$ cat src/rtl/mmio_pkg.sv
// Shared types and constants for the FemtoRV32 MMIO interconnect.
package mmio_pkg;

  typedef enum logic [1:0] {
    IDLE    = 2'd0,
    RD_WAIT = 2'd1,
    WR_WAIT = 2'd2
  } state_t;

  localparam int DATA_W = 32;
  localparam int ADDR_W = 32;
  localparam logic [DATA_W-1:0] DEFAULT_ERR_DATA = 32'hDEADBEEF;

  function automatic int slice_w(input int hi, input int lo);
    return hi - lo + 1;
  endfunction

endpackage

$ cat src/rtl/mmio_addr_match.sv
// Base/mask address decoder: lowest-index hit wins, optional fallback slot on a miss.
module mmio_addr_match
  import mmio_pkg::*;
#(
  parameter int N_SLOTS      = 8,
  parameter int W            = 16,
  parameter int IDX_W        = 3,
  parameter int DEFAULT_SLOT = 0,
  parameter bit USE_DEFAULT  = 1'b1
) (
  input  logic [W-1:0]         field,
  input  logic [N_SLOTS*W-1:0] base,
  input  logic [N_SLOTS*W-1:0] mask,
  output logic [N_SLOTS-1:0]   sel,
  output logic [IDX_W-1:0]     idx,
  output logic                 miss
);

  logic [N_SLOTS-1:0] hit;

  always_comb begin
    for (int i = 0; i < N_SLOTS; i++) begin
      hit[i] = ((field ^ base[i*W +: W]) & mask[i*W +: W]) == '0;
    end
  end

  // Scan downward so the lowest matching slot is the last one written.
  always_comb begin
    sel  = '0;
    idx  = IDX_W'(DEFAULT_SLOT);
    miss = 1'b1;
    for (int i = N_SLOTS - 1; i >= 0; i--) begin
      if (hit[i]) begin
        idx  = IDX_W'(i);
        miss = 1'b0;
      end
    end
    if (!miss) begin
      sel[idx] = 1'b1;
    end else if (USE_DEFAULT) begin
      sel[DEFAULT_SLOT] = 1'b1;
    end
  end

endmodule

$ cat src/rtl/mmio_interconnect.sv
// FemtoRV32 data-port interconnect: slot decode, read-return tracking,
// busy aggregation, bus timeout and a sticky error register.
module mmio_interconnect
  import mmio_pkg::*;
#(
  parameter int N_SLOTS = 8,
  parameter int SEL_HI  = 31,
  parameter int SEL_LO  = 16,
  parameter logic [N_SLOTS*slice_w(SEL_HI, SEL_LO)-1:0] SLOT_BASE =
    {16'h0080, 16'h0070, 16'h0060, 16'h0050, 16'h0030, 16'h0040, 16'h0001, 16'h0000},
  parameter logic [N_SLOTS*slice_w(SEL_HI, SEL_LO)-1:0] SLOT_MASK = '1,
  parameter int DEFAULT_SLOT = 0,
  parameter bit USE_DEFAULT  = 1'b1,
  parameter int TIMEOUT      = 1023,
  parameter logic [DATA_W-1:0] ERR_DATA = DEFAULT_ERR_DATA
) (
  input  logic                      clk,
  input  logic                      rst,
  input  logic [ADDR_W-1:0]         m_addr,
  input  logic [DATA_W-1:0]         m_wdata,
  input  logic [3:0]                m_wmask,
  input  logic                      m_rstrb,
  output logic [DATA_W-1:0]         m_rdata,
  output logic                      m_rbusy,
  output logic                      m_wbusy,
  output logic [N_SLOTS-1:0]        s_rd,
  output logic [N_SLOTS-1:0]        s_wr,
  input  logic [N_SLOTS*DATA_W-1:0] s_rdata,
  input  logic [N_SLOTS-1:0]        s_rbusy,
  input  logic [N_SLOTS-1:0]        s_wbusy,
  input  logic                      err_clr,
  output logic                      err,
  output logic [ADDR_W-1:0]         err_addr
);

  localparam int W     = slice_w(SEL_HI, SEL_LO);
  localparam int IDX_W = (N_SLOTS > 1) ? $clog2(N_SLOTS) : 1;
  localparam int CNT_W = (TIMEOUT > 0) ? $clog2(TIMEOUT + 1) : 1;
  localparam logic [CNT_W-1:0] CNT_MAX = '1;
  localparam logic [CNT_W-1:0] TO_VAL  = CNT_W'(TIMEOUT);

  logic [N_SLOTS-1:0] sel;
  logic [IDX_W-1:0]   idx;
  logic               miss;
  state_t             state;
  logic [CNT_W-1:0]   cnt;
  logic [IDX_W-1:0]   rd_idx;
  logic [IDX_W-1:0]   wr_idx;
  logic               timed_out;
  logic               miss_rd;
  logic [ADDR_W-1:0]  acc_addr;
  logic               wr_req;
  logic               routed;
  logic               miss_err;
  logic               timeout_hit;
  logic               unused_ok;

  mmio_addr_match #(
    .N_SLOTS(N_SLOTS),
    .W(W),
    .IDX_W(IDX_W),
    .DEFAULT_SLOT(DEFAULT_SLOT),
    .USE_DEFAULT(USE_DEFAULT)
  ) u_match (
    .field(m_addr[SEL_HI:SEL_LO]),
    .base(SLOT_BASE),
    .mask(SLOT_MASK),
    .sel(sel),
    .idx(idx),
    .miss(miss)
  );

  // Write data goes to the slots on the shared bus, not through this block.
  assign unused_ok = ^m_wdata;

  assign wr_req      = |m_wmask;
  assign routed      = !miss || USE_DEFAULT;
  assign miss_err    = miss && !USE_DEFAULT && (m_rstrb || wr_req);
  assign timeout_hit = (TIMEOUT > 0) && (state != IDLE) && (cnt == TO_VAL);

  assign s_rd = m_rstrb ? sel : '0;
  assign s_wr = wr_req  ? sel : '0;

  assign m_rbusy = (state == RD_WAIT) && s_rbusy[rd_idx] && !timeout_hit;
  // A combined read+write tracks the read, so the write busy is passed through directly.
  assign m_wbusy = ((state == WR_WAIT) && s_wbusy[wr_idx] && !timeout_hit) ||
                   (m_rstrb && wr_req && routed && s_wbusy[idx]);
  assign m_rdata = (timed_out || miss_rd) ? ERR_DATA : s_rdata[rd_idx*DATA_W +: DATA_W];

  always_ff @(posedge clk or posedge rst) begin
    if (rst) begin
      state     <= IDLE;
      cnt       <= '0;
      rd_idx    <= IDX_W'(DEFAULT_SLOT);
      wr_idx    <= IDX_W'(DEFAULT_SLOT);
      timed_out <= 1'b0;
      miss_rd   <= 1'b0;
      acc_addr  <= '0;
      err       <= 1'b0;
      err_addr  <= '0;
    end else begin
      if (m_rstrb) begin
        timed_out <= 1'b0;
        miss_rd   <= 1'b0;
      end
      if (m_rstrb && routed) begin
        state    <= RD_WAIT;
        rd_idx   <= idx;
        cnt      <= '0;
        acc_addr <= m_addr;
        if (wr_req) begin
          wr_idx <= idx;
        end
      end else if (wr_req && routed) begin
        state    <= WR_WAIT;
        wr_idx   <= idx;
        cnt      <= '0;
        acc_addr <= m_addr;
      end else begin
        if (m_rstrb) begin
          miss_rd <= 1'b1;
        end
        case (state)
          RD_WAIT: begin
            if (timeout_hit) begin
              state     <= IDLE;
              timed_out <= 1'b1;
            end else if (s_rbusy[rd_idx]) begin
              if (cnt != CNT_MAX) cnt <= cnt + 1'b1;
            end else begin
              state <= IDLE;
            end
          end
          WR_WAIT: begin
            if (timeout_hit) begin
              state     <= IDLE;
              timed_out <= 1'b1;
            end else if (s_wbusy[wr_idx]) begin
              if (cnt != CNT_MAX) cnt <= cnt + 1'b1;
            end else begin
              state <= IDLE;
            end
          end
          default: state <= IDLE;
        endcase
      end

      // A new error beats a simultaneous clear and re-captures the address.
      if (miss_err || timeout_hit) begin
        err <= 1'b1;
        if (!err || err_clr) begin
          err_addr <= miss_err ? m_addr : acc_addr;
        end
      end else if (err_clr) begin
        err <= 1'b0;
      end
    end
  end

endmodule

$ cat config.mk
export PLATFORM = asap7
export DESIGN_NAME = mmio_interconnect
export DESIGN_NICKNAME = d
export VERILOG_FILES = /design/src/rtl/mmio_pkg.sv /design/src/rtl/mmio_addr_match.sv /design/src/rtl/mmio_interconnect.sv
export SDC_FILE = /design/constraint.sdc
export NUM_CORES = 1
export LEC_CHECK = 0
export BUFFER_PORTS_ARGS = -buffer_cell BUFx2_ASAP7_75t_R
export CAP_MARGIN = 20
export CORE_UTILIZATION = 40
export CORNER = BC
export CTS_CLUSTER_DIAMETER = 25
export DETAILED_ROUTE_END_ITERATION = 8
export HOLD_SLACK_MARGIN = 5.0
export PLACE_DENSITY = 0.71
export REMOVE_ABC_BUFFERS = 1
export SYNTH_ARGS = -nofsm -noshare
export SYNTH_HDL_FRONTEND = slang
export SYNTH_SLANG_ARGS = --single-unit
$ cat constraint.sdc
# times in ps, capacitances in fF
create_clock -name clk -period 330 [get_ports clk]
set_clock_uncertainty 5 [all_clocks]
set_input_delay 0 -clock clk [delete_from_list [all_inputs] [get_ports clk]]
set_output_delay 0 -clock clk [all_outputs]
set_load 2 [all_outputs]
* Word level (Yosys, flattened, before mapping)
Index checks and enable logic that the tools add are counted.
Storage, ports and cells: flip-flop bits (word level) 84, input port bits 344, word-level logic and storage cells 113
Operators by class: add/sub/neg operators 1, order comparisons 4, equality and inequality tests 10, shift operators 1, mux-type cells 53, bitwise logic cells 7, reduce and logical (&&, ||, !) cells 29
Operator list (number):
- $shiftx 256x9->32 | 1
- $logic_not 16->1 | 8
- $mux 32 | 3
- $mux 10 | 7
- $mux 3 | 8
- $mux 1 | 20
- $pmux 10 s2 | 1
- $mux 8 | 2
- $lt 3x4->1 const B | 3
- $mux 2 | 6
- $add 10x1->10 const B | 1
- $eq 10x10->1 const B | 1
- $ne 10x10->1 const B | 1
- $ne 5x5->1 const B | 2
- $bmux 1 s3 | 3
- $logic_and 1x1->1 | 8
- $ne 4x3->1 const B | 2
- $ne 4x4->1 const B | 2
- $mux 7 | 1
- $not 2->2 | 3
- $reduce_bool 2->1 | 3
- $reduce_and 5->1 | 1
- $pmux 2 s2 | 1
- $reduce_and 2->1 | 2
- other kinds (11) | 15

* Depth between registers and ports, before layout
Gate-level depths: netlist of the first run.
word-level depth 16, mapped depth 10

* Modules after synthesis
From an unflattened synthesis of the first run, not the netlist that was laid out.
Second synthesis, totals: cell total of the unflattened synthesis 1225, area total of the unflattened synthesis 143.832 µm²
By module, submodules not included:
- mmio_interconnect | instances 1, cells each 966, area an instance 106.084 µm², sequential area each 31.843 µm²
- mmio_addr_match | instances 1, cells each 259, area an instance 37.748 µm², sequential area each 0.000 µm²

* Worst setup path after synthesis of the first run
Ideal clock, no wire load.
path kind flip-flop to flip-flop, start point register cnt[0], end point register err_addr[0], library setup time 14.7 ps, arrival time 238.3 ps, setup slack 72.0 ps, stages on the path, launching flop included 9, path buffers 2, path through DFFASRHQNx1 OR5x2 OR4x2 OR3x2 AOI21x1 OA21x2 BUFx12f BUFx6f OA21x2
On the way: longest elaborated chain between the ends 3
Ends and longest elaborated chain:
- start: declaration | line mmio_interconnect.sv:46 | logic [CNT_W-1:0] cnt;
- start signal: assignment | line mmio_interconnect.sv:129 | if (cnt != CNT_MAX) cnt <= cnt + 1'b1;
- start signal: assignment | line mmio_interconnect.sv:139 | if (cnt != CNT_MAX) cnt <= cnt + 1'b1;
- $eq 10x10->1 | line mmio_interconnect.sv:79 | assign timeout_hit = (TIMEOUT > 0) && (state != IDLE) && (cnt == TO_VAL);
- $logic_and 1x1->1 | line mmio_interconnect.sv:79
- $reduce_and 2->1 (no line)
- end signal: assignment | line mmio_interconnect.sv:152 | err_addr <= miss_err ? m_addr : acc_addr;
- end: declaration | line mmio_interconnect.sv:33 | output logic [ADDR_W-1:0] err_addr
Every way passes these cells. A chain may end at the register's enable or synchronous reset.

* Worst setup path after layout of the first run
start point register rd_idx[1], end point output port m_rdata[16]
On the way: longest elaborated chain between the ends 2
Ends and longest elaborated chain:
- start: declaration | line mmio_interconnect.sv:47 | logic [IDX_W-1:0] rd_idx;
- start signal: assignment | line mmio_interconnect.sv:94 | rd_idx <= IDX_W'(DEFAULT_SLOT);
- start signal: assignment | line mmio_interconnect.sv:108 | rd_idx <= idx;
- $shiftx 256x9->32 | line mmio_interconnect.sv:88 | assign m_rdata = (timed_out || miss_rd) ? ERR_DATA : s_rdata[rd_idx*DATA_W +: DATA_W];
- $mux 32 | line mmio_interconnect.sv:88
- end: declaration | line mmio_interconnect.sv:23 | output logic [DATA_W-1:0] m_rdata,
Every way passes these cells.

==> results of run 1 <==
[how the worst max path moves through the flow]
| stage | start | to | slack (ps) |
|---|---|---|---|
| floorplan | rd_idx[0] | cnt[9] | -596 |
| global placement | cnt[0] | err_addr[31] | 51 |
| detailed placement | cnt[0] | err_addr[29] | 49 |
| CTS | rd_idx[1] | m_rdata[1] | 25 |
| global route | rd_idx[1] | m_rdata[16] | 0.3 |
| finish | rd_idx[1] | m_rdata[16] | 15 |
[critical path, delay by kind of cell (launching register included)]
kind | cells | cell delay (ps)
AOI/OAI and AO/OA | 1 | 57
buffers and inverters | 3 | 76
DFF | 1 | 71
and+or+nand+nor | 2 | 36
[through the flow]
step / instances / hold slack, ps / power, mW
4_1_cts: 1703 / 5.142 / 0.7636
5_1_grt: 1703 / 6.737 / 0.7901
3_3_place_gp: 1525 / 9.697 / 0.4995
3_5_place_dp: 1525 / 9.851 / 0.5014
2_1_floorplan: 990 / -10.97 / 0.3874
6_report: 1703 / 7.020 / 0.7654
[where the power goes]
part	switching, mW	internal (mW)	leakage (nW)	total [mW]
Sequential	0.00940	0.254	9.00	0.263
Clock	0.142	0.0830	1.10	0.225
Combinational	0.112	0.164	79.0	0.277
[per-layer routing]
| metal | share of wire (%) | routed length (um) | vias to the layer above |
|---|---|---|---|
| M3 | 45 | 1616 | 930 |
| M1 | - | - | 4330 |
| M6 | 0 | 0 | 0 |
| M4 | 16 | 561 | 259 |
| M5 | 8.7 | 311 | 4 |
| M2 | 31 | 1101 | 5743 |
| M7 | 0 | 0 | - |
[layout by cell type, fill, tap and decap left out, types with 18 or more instances in the layout]
cell type	count
AND2x2	37
OA211x2	135
BUFx3	18
BUFx2	558
AND3x1	44
OA21x2	37
NAND2x1	152
DFFASRHQNx1	84
NOR2x1	41
OR3x1	53
AO21x1	71
TIEHIx1	84
INVx1	191
[cells in the mapped netlist]
cell type | count | area share, %
AND2x2 | 37 | 3.0
AND3x1 | 44 | 3.5
AND5x1 | 2 | 0.21
AO21x1 | 71 | 5.7
AO21x2 | 1 | 0.094
AO31x2 | 1 | 0.21
AOI211x1 | 2 | 0.32
AOI21x1 | 5 | 0.54
BUFx12f | 5 | 1.2
BUFx2 | 65 | 4.4
BUFx3 | 3 | 0.24
BUFx6f | 5 | 0.67
DFFASRHQNx1 | 84 | 29
INVx1 | 192 | 7.7
NAND2x1 | 152 | 12
NOR2x1 | 41 | 3.3
NOR2x2 | 1 | 0.13
NOR3x1 | 2 | 0.29
OA211x2 | 135 | 14
OA21x2 | 37 | 3.5
OAI21x1 | 16 | 1.7
OAI22x1 | 1 | 0.13
OR2x2 | 7 | 0.56
OR2x4 | 4 | 0.43
OR3x1 | 53 | 4.3
OR3x2 | 3 | 0.28
OR3x4 | 1 | 0.12
OR4x1 | 6 | 0.56
OR4x2 | 3 | 0.32
OR5x1 | 1 | 0.11
OR5x2 | 1 | 0.12
TIEHIx1 | 1 | 0.040
XNOR2x2 | 3 | 0.44
[registers in the layout (all words and copies together) (netlist names)]
signal     count
state          2
err            1
timed_out      1
err_addr      32
rd_idx         3
cnt           10
acc_addr      32
wr_idx         3
[layout make-up]
cell class / instances / area [um2]
Fill cell: 1455 / 113.8
Timing Repair Buffer: 577 / 42.54
Multi-Input combinational cell: 630 / 61.53
Sequential cell: 84 / 31.84
Inverter: 192 / 8.413
Tie cell: 84 / 3.674
Clock inverter: 5 / 0.4374
Tap cell: 120 / 3.499
Clock buffer: 11 / 1.064
[cell families after synthesis]
group,after synthesis
other,1
flip-flops,84
buffers and inverters,270
AO/OA/AOI/OAI,269
XOR/XNOR,3
AND/OR/NAND/NOR,358
[what timing repair did]
item | in CTS | in global routing
resized for setup | 0 | 0
setup buffers | 0 | 0
hold buffers | 162 | 0
endpoints found under the hold margin | 87 | 0
==> metrics.cfg, run 1 <==
[yosys]
yosys_warnings=1
syn_inst=985
synth_area_per_cell_um2=0.1105
synth_cell_type_count=33
ys_ff_latch=84
synth-simple-area-share_pct=29.43
ys_seq_area_share_pct=29.25
synth-compound-area-share_pct=26.65
synth_comb_area_leader=simple AND/OR/NAND/NOR gates
synthAdderAreaFrac_pct=0
yosys.area_share.xor_xnor_pct=0.4420
netlist_area_um2=108.9

[min_path]
worstHoldPathCells=4
hold_class=in2reg
min_to=state[0]
hp-start=m_rstrb

[drt]
post_drt_wl_per_cell_um=2.109
drt_iter0_markers=335
drc_errors=0
vias=11270
wl_mm=3.592
vias_per_cell=6.615
drt_pass1_iterations=4
ant_nets=0

[worst_setup_path]
r2r-start=cnt[0]
crit_chain=BUFx3, OA211x2, OR3x1, AND3x1, INVx1, BUFx2
critPathCaptureType=primary output
crit_required_ps=325
r2r_cells=7
crit_slowest_cell=DFFASRHQNx1
crit_arrival_ps=310
path_max_fanout=67
cp-start-kind=flip-flop
reg2reg_slack_ps=43
cpPeakStageDelay_ps=71
r2r_end=err_addr[30]
critical_path_class=reg2out

[global_routing]
grt_start_max_net_pins=91
busiest_layer=M2
overflow=0
grt_pass1_vias=10140
grt.total_usage_pct=12.22
grt_use_m3_pct=23.57
use_m2_pct=25.61
grt_pass1_wl_mm=5.367
grt_use_m4_pct=4.939

[timing]
fin_crit_ps=314.8
worst_slack_ps=15.16
tightest_slew_ps=163.8
report.final.slew_viol_count=0
rsz0062_at_grt=no
period_share_pct=95.40
hold_viol=0
max_freq_ghz=3.176
setup_viol=0
setup-tns-final_ps=0
slew_headroom_pct=48.81

[finish]
n_antenna_cell=0
fin_util_pct=57.34
drive_gt1_share_pct=52.31
areaGrowthSynthToFinish_pct=40.56
nets=1922
final_cell_area_um2=153.0

[run]
max_cap_viol_count=0

[place]
dp_hpwl_mm=2.658
io_buffers=394
pre_cts_slack_ps=48.66
place_congestion=0.6016
placed_area_um2=139.7

[clocking]
clk_latency_ps=48
cts-root-buf=BUFx4
cts_tree=built
clk_pin_slew_ps=20
cts.sinks=84
cts-htree-levels=3
clockBufferDepth=2
numCtsBuffers=9

[die]
die_w_um=18.50
die_h_um=18.50
start_util_pct=40.80
core_um2=266.8
rows=60
dieArea_um2=342.1
pin_count=427

[power_and_ir_drop]
vdd_ir_drop_max_mv=2.358
p_leak_nw=89.13
p_per_area_mw_per_mm2=5003

[status]
status=finished clean

(Power assumes the default switching activity.)
==> run 2: changes to the inputs <==
- ABC_AREA: not set -> 1
- PLACE_DENSITY: 0.71 -> 0.7
==> metrics.cfg, run 2 <==
[timing]
max_freq_ghz=3.006  ; was 3.176 GHz
tightest_slew_ps=164.5  ; was 163.8 ps
report.final.slew_viol_count=0  ; unchanged
worst_slack_ps=-2.708  ; was 15.16 ps
fin_crit_ps=332.7  ; was 314.8 ps
rsz0062_at_grt=no  ; unchanged
slew_headroom_pct=48.58  ; was 48.81%
hold_viol=0  ; unchanged
period_share_pct=100.8  ; was 95.40%
setup_viol=3  ; was 0

[yosys]
yosys_warnings=1  ; unchanged
synthArstFlopShare_pct=100.0  ; unchanged
synth_common_cells=313 x OA21x2, 109 x INVx1, 84 x DFFASRHQNx1, 72 x OAI21x1, 67 x BUFx2  ; was 192 x INVx1, 152 x NAND2x1, 135 x OA211x2, 84 x DFFASRHQNx1, 71 x AO21x1
netlist.area_leader.share_pct=27.55  ; was 29.25%
syn_inst=973  ; was 985
netlist_top_cells_area=OA21x2 28%, DFFASRHQNx1 27%, OAI21x1 7.2%  ; was DFFASRHQNx1 29%, OA211x2 14%, NAND2x1 12%
ys_ff_latch=84  ; unchanged
synth_area_per_cell_um2=0.1192  ; was 0.1105 um2
netlist_area_um2=115.9  ; was 108.9 um2
ys_seq_area_share_pct=27.46  ; was 29.25%
synth_most_common_cell=OA21x2  ; was INVx1
synth_cell_type_count=30  ; was 33
yosys.area.top_type=OA21x2  ; was DFFASRHQNx1
synth_flop_cell=DFFASRHQNx1  ; unchanged

[finish]
areaGrowthSynthToFinish_pct=39.01  ; was 40.56%
final_cell_area_um2=161.2  ; was 153.0 um2
drive_gt1_share_pct=62.01  ; was 52.31%
nets=1908  ; was 1922
n_fill_cell=1516  ; was 1455
n_antenna_cell=0  ; unchanged
final_cell_mix=561 x BUFx2, 313 x OA21x2, 107 x INVx1  ; was 558 x BUFx2, 191 x INVx1, 152 x NAND2x1
reg_top3=acc_addr (32), err_addr (32), cnt (10)  ; unchanged
final_common_cell=BUFx2  ; unchanged

[clocking]
cts-root-buf=BUFx4  ; unchanged
clk_pin_slew_ps=20  ; about the same
clockBufferDepth=2  ; unchanged
cts.sinks=84  ; unchanged
numCtsBuffers=9  ; unchanged
cts_tree=built  ; unchanged
cts_resized=0  ; unchanged
cts-htree-levels=3  ; unchanged
clk_latency_ps=50  ; was 48 ps

[global_routing]
grt_start_max_net_pins=75  ; was 91
overflow=0  ; unchanged
grt.total_usage_pct=12.33  ; was 12.22%
grt_pass1_vias=10690  ; was 10140
grt_pass1_wl_mm=5.698  ; was 5.367 mm

[worst_setup_path]
crit_required_ps=325  ; about the same
crit_chain=BUFx6f, BUFx6f, OA21x2, OA21x2, OA21x2, OR3x1, BUFx2  ; was BUFx3, OA211x2, OR3x1, AND3x1, INVx1, BUFx2
cp-start-kind=flip-flop  ; unchanged
r2r-start=cnt[0]  ; unchanged
critPathCaptureType=primary output  ; unchanged
crit_buf_inv=3  ; unchanged
path_max_fanout=74  ; was 67
critical_path_class=reg2out  ; unchanged
crit_start=rd_idx[0]  ; was rd_idx[1]
cp_top_family=buffers and inverters  ; unchanged
crit_arrival_ps=328  ; was 310 ps
cpPeakStageDelay_ps=53  ; was 71 ps
cp_common_cell=OA21x2
crit_slowest_cell=DFFASRHQNx1  ; unchanged

[drt]
post_drt_wl_per_cell_um=2.219  ; was 2.109 um
vias=11590  ; was 11270
wl_mm=3.757  ; was 3.592 mm
drt_iter0_markers=290  ; was 335
vias_per_cell=6.843  ; was 6.615
drt_pass1_iterations=4  ; unchanged
drc_errors=0  ; unchanged
ant_nets=0  ; unchanged

[power_and_ir_drop]
p_per_area_mw_per_mm2=6175  ; was 5003 mW/mm2
total_power_mw=0.9953  ; was 0.7654 mW
vdd_ir_drop_max_mv=3.199  ; was 2.358 mV
p_leak_nw=91.33  ; was 89.13 nW

[die]
die_w_um=19.02  ; was 18.50 um
core_um2=283.8  ; was 266.8 um2
die_h_um=19.02  ; was 18.50 um
pin_count=427  ; unchanged
start_util_pct=40.85  ; was 40.80%
dieArea_um2=361.9  ; was 342.1 um2
rows=62  ; was 60

[min_path]
hp-start=m_wmask[1]  ; was m_rstrb
hold_class=in2reg  ; unchanged

[place]
io_buffers=394  ; unchanged
dp_hpwl_mm=2.737  ; was 2.658 mm
place_congestion=0.6137  ; was 0.6016
placed_area_um2=147.3  ; was 139.7 um2

[status]
status=finished, violations left  ; was finished clean
failed_checks=negative setup slack

[run]
max_cap_viol_count=0  ; unchanged

[run 2: cell count changes after synthesis, sizes merged, moves of 13 or more]
cell   change
AND3      -30
OA21     +276
AOI21     +13
INV       -82
OR3       -33
OAI21     +56
NAND3     +42
NAND2     -85
OA211    -135
AO21      -31
[run 2: final cells by class]
| cell class | instances | area (um2) | area share, % |
|---|---|---|---|
| Timing Repair Buffer | 577 | 42.72 | 26.51 |
| Multi-Input combinational cell | 698 | 72.65 | 45.08 |
| Clock buffer | 10 | 0.9914 | 0.6152 |
| Inverter | 110 | 4.870 | 3.022 |
| Sequential cell | 84 | 31.84 | 19.76 |
| Tap cell | 124 | 3.616 | 2.244 |
| Tie cell | 84 | 3.674 | 2.280 |
| Clock inverter | 6 | 0.8019 | 0.4976 |
[run 2: kinds of logic after synthesis]
| logic type | Yosys count | share of synthesized area (%) |
|---|---|---|
| compound gates | 446 | 39.95 |
| simple gates | 249 | 22.30 |
| buf+inv | 190 | 9.834 |
| flops | 84 | 27.46 |
| other cells | 1 | 0.03773 |
| xor+xnor | 3 | 0.4150 |
[run 2: worst register-to-register path: stages (launching register included)]
cell and delay (ps):
DFFASRHQNx1 59, NOR2x2 14, AND3x2 26, AND4x2 33, NAND2x2 14, OR4x1 26
BUFx3 39, OAI21x1 39, NAND2x1 9
[run 2: report_power, final]
group / internal (mW) / leakage (nW) / switching [mW]
Combinational: 0.286 / 81.1 / 0.206
Sequential: 0.262 / 9.05 / 0.00828
Clock: 0.0833 / 1.19 / 0.150
Total: 0.631 / 91.3 / 0.364
[run 2: path summary, 6_finish.rpt]
path	end	slack [ps]	cells past startpoint
hold reg to reg	state[0]	39	1
setup / recovery	m_rdata[15]	-3	7
hold / removal	wr_idx[2]	6	5
min in group asynchronous	acc_addr[31]	16	7
setup reg to reg	err_addr[10]	64	8
max in group asynchronous	err_addr[29]	221	8
[run 2: what timing repair did]
item | in CTS | in global routing
hold buffers | 166 | 0
hold endpoints to repair | 91 | 0
setup buffers | 0 | 0
[run 2: through the flow]
step                setup TNS, ps  instances  hold WS, ps  setup slack [ps]  util (%)
floorplan                  -16036        976       -10.97            -343.4         -
global placement                0       1511        9.820             67.46     51.89
detailed placement              0       1511        9.946             66.70     51.89
CTS                             0       1693        5.059             25.67     56.78
global route                    0       1693        5.787             2.989     56.78
finish                     -4.935       1693        6.337            -2.708     56.78
[run 2: layer usage]
layer	share of wire [%]	wire length (um)	global-route usage (%)	vias up
M1	-	-	-	4367
M2	33	1250	26.63	6007
M3	45	1679	23.49	967
M4	14	541	4.821	242
M5	7.6	284	5.840	2
M6	0	0	0	0
M7	0	0	0	-
==> run 3: changes to the inputs <==
- CORE_UTILIZATION: 40 -> 53
- PLACE_DENSITY: 0.7 -> 0.84
- SYNTH_HIERARCHICAL: not set -> 1
- SYNTH_MINIMUM_KEEP_SIZE: not set -> 0
==> metrics.cfg, run 3 <==
[die]
pin_count=427  ; unchanged
core_um2=284.7  ; was 283.8 um2
rows=62  ; unchanged
start_util_pct=54.35  ; was 40.85%
die_w_um=19.09  ; was 19.02 um
die_h_um=19.09  ; was 19.02 um
dieArea_um2=364.3  ; was 361.9 um2

[power_and_ir_drop]
total_power_mw=1.240  ; was 0.9953 mW
p_leak_nw=125.3  ; was 91.33 nW
vdd_ir_drop_max_mv=4.754  ; was 3.199 mV
p_per_area_mw_per_mm2=5959  ; was 6175 mW/mm2

[clocking]
cts.sinks=84  ; unchanged
numCtsBuffers=9  ; unchanged
cts-root-buf=BUFx4  ; unchanged
clk_latency_ps=50  ; about the same
cts_setup_buffers=0  ; unchanged
clk_pin_slew_ps=21  ; was 20 ps
clockBufferDepth=2  ; unchanged
cts-htree-levels=3  ; unchanged
cts_tree=built  ; unchanged

[drt]
vias_per_cell=6.352  ; was 6.843
vias=14310  ; was 11590
drt_iter0_markers=269  ; was 290
wl_mm=4.620  ; was 3.757 mm
wl_m4_um=717  ; was 541 um
drt_pass1_iterations=4  ; unchanged
ant_nets=0  ; unchanged
drt-m2-wl_mm=1.311  ; was 1.250 mm
drc_errors=0  ; unchanged
dr_wl_m3_mm=2.212  ; was 1.679 mm
post_drt_wl_per_cell_um=2.052  ; was 2.219 um

[finish]
multi_input_comb_area_um2=109.1  ; was 72.65 um2
n_fill_cell=1484  ; was 1516
nets=2467  ; was 1908
instances_no_fill=2252  ; was 1693
reg_top3=acc_addr (32), err_addr (32), cnt (10)  ; unchanged
final_cell_mix=532 x BUFx2, 318 x OA21x2, 245 x TIEHIx1  ; was 561 x BUFx2, 313 x OA21x2, 107 x INVx1
areaGrowthSynthToFinish_pct=34.49  ; was 39.01%
final_common_cell=BUFx2  ; unchanged
fin_util_pct=73.09  ; was 56.78%
seq_area_um2=31.84  ; unchanged
n_antenna_cell=0  ; unchanged
drive_gt1_share_pct=48.83  ; was 62.01%

[timing]
fin_crit_ps=332.9  ; was 332.7 ps
period_share_pct=100.9  ; was 100.8%
rsz0062_at_grt=no  ; unchanged
worst_slack_ps=-2.894  ; was -2.708 ps
max_freq_ghz=3.004  ; was 3.006 GHz
setup_viol=2  ; was 3
tightest_slew_ps=206.7  ; was 164.5 ps
hold_viol=0  ; unchanged
slew_headroom_pct=35.40  ; was 48.58%
report.final.slew_viol_count=0  ; unchanged

[global_routing]
overflow=0  ; unchanged
grt_pass1_vias=13580  ; was 10690
grt_start_max_net_pins=102  ; was 75
grt_pass1_wl_mm=6.993  ; was 5.698 mm
grt.total_usage_pct=15.17  ; was 12.33%

[status]
status=finished, violations left  ; unchanged
failed_checks=negative setup slack  ; unchanged

[place]
place_congestion=0.6890  ; was 0.6137
io_buffers=394  ; unchanged
dp_hpwl_mm=3.426  ; was 2.737 mm
dpl.cell_count=2098  ; was 1511

[worst_setup_path]
crit_required_ps=325  ; about the same
path_max_fanout=101  ; was 74
crit_arrival_ps=328  ; about the same
cp-start-kind=flip-flop  ; unchanged
critical_path_class=reg2out  ; unchanged
reg2reg_slack_ps=57  ; was 64 ps
critPathCaptureType=primary output  ; unchanged

[run]
max_cap_viol_count=0  ; unchanged

[yosys]
netlist_area_um2=154.8  ; was 115.9 um2
syn_inst=1276  ; was 973
synth_area_per_cell_um2=0.1213  ; was 0.1192 um2
yosys_warnings=33  ; was 1

[min_path]
hold_class=in2reg  ; unchanged

## run 3: final timing paths
check,from,to,depth (start not counted)
max,rd_idx[0],m_rdata[31],7
min,m_addr[29],acc_addr[29],4
max reg2reg,cnt[0],err_addr[17],8
min reg2reg,acc_addr[30],err_addr[30],1
max in group asynchronous,rst,cnt[5],6
min in group asynchronous,rst,err_addr[7],5
## run 3: cell type report
cell class              count  area share [%]
multi-input cells        1001           52.43
repair buffers            549           19.54
flip-flops and latches     84           15.30
tie cells                 384           8.070
inverters                  94           2.025
well taps                 124           1.737
clock buffers              10          0.5254
clock inverters             6          0.3713
## run 3: timing repair
action / 4_1_cts / 5_1_grt
resized for setup: 0 / 0
hold buffers: 136 / 2
endpoints found under the hold margin: 103 / 6
## run 3: metrics by stage
| step | hold WS (ps) | instance area (um2) | TNS [ps] | worst slack, ps |
|---|---|---|---|---|
| global placement | 3.908 | 196.2 | 0 | 52.13 |
| floorplan | -10.97 | 161.9 | -12809 | -291.2 |
| global route | 5.679 | 208.1 | 0 | 0.09287 |
| CTS | 5.232 | 208.0 | 0 | 21.94 |
| detailed placement | 4.365 | 196.2 | 0 | 50.09 |
| finish | 6.187 | 208.1 | -4.545 | -2.894 |
## run 3: per-layer routing
metal	vias up	part of all wire, %	GRT usage [%]
M1	5569	-	-
M5	0	8.2	7.279
M2	7303	28	30.03
M6	0	0	0
M3	1171	48	31.50
M7	-	0	0
M4	262	16	5.396
## run 3: power by group
group | total [mW] | switching (mW) | internal [mW]
logic | 0.722 | 0.334 | 0.388
registers | 0.272 | 0.0139 | 0.258
clock network | 0.246 | 0.154 | 0.0924
total | 1.24 | 0.502 | 0.739
## run 3: critical path, cell delays in order (launching register included)
cell and delay, ps:
DFFASRHQNx1 54, BUFx6f 38, BUFx3 48, OA21x2 29, OA21x2 14, OA21x2 16
OR3x1 19, BUFx2 16
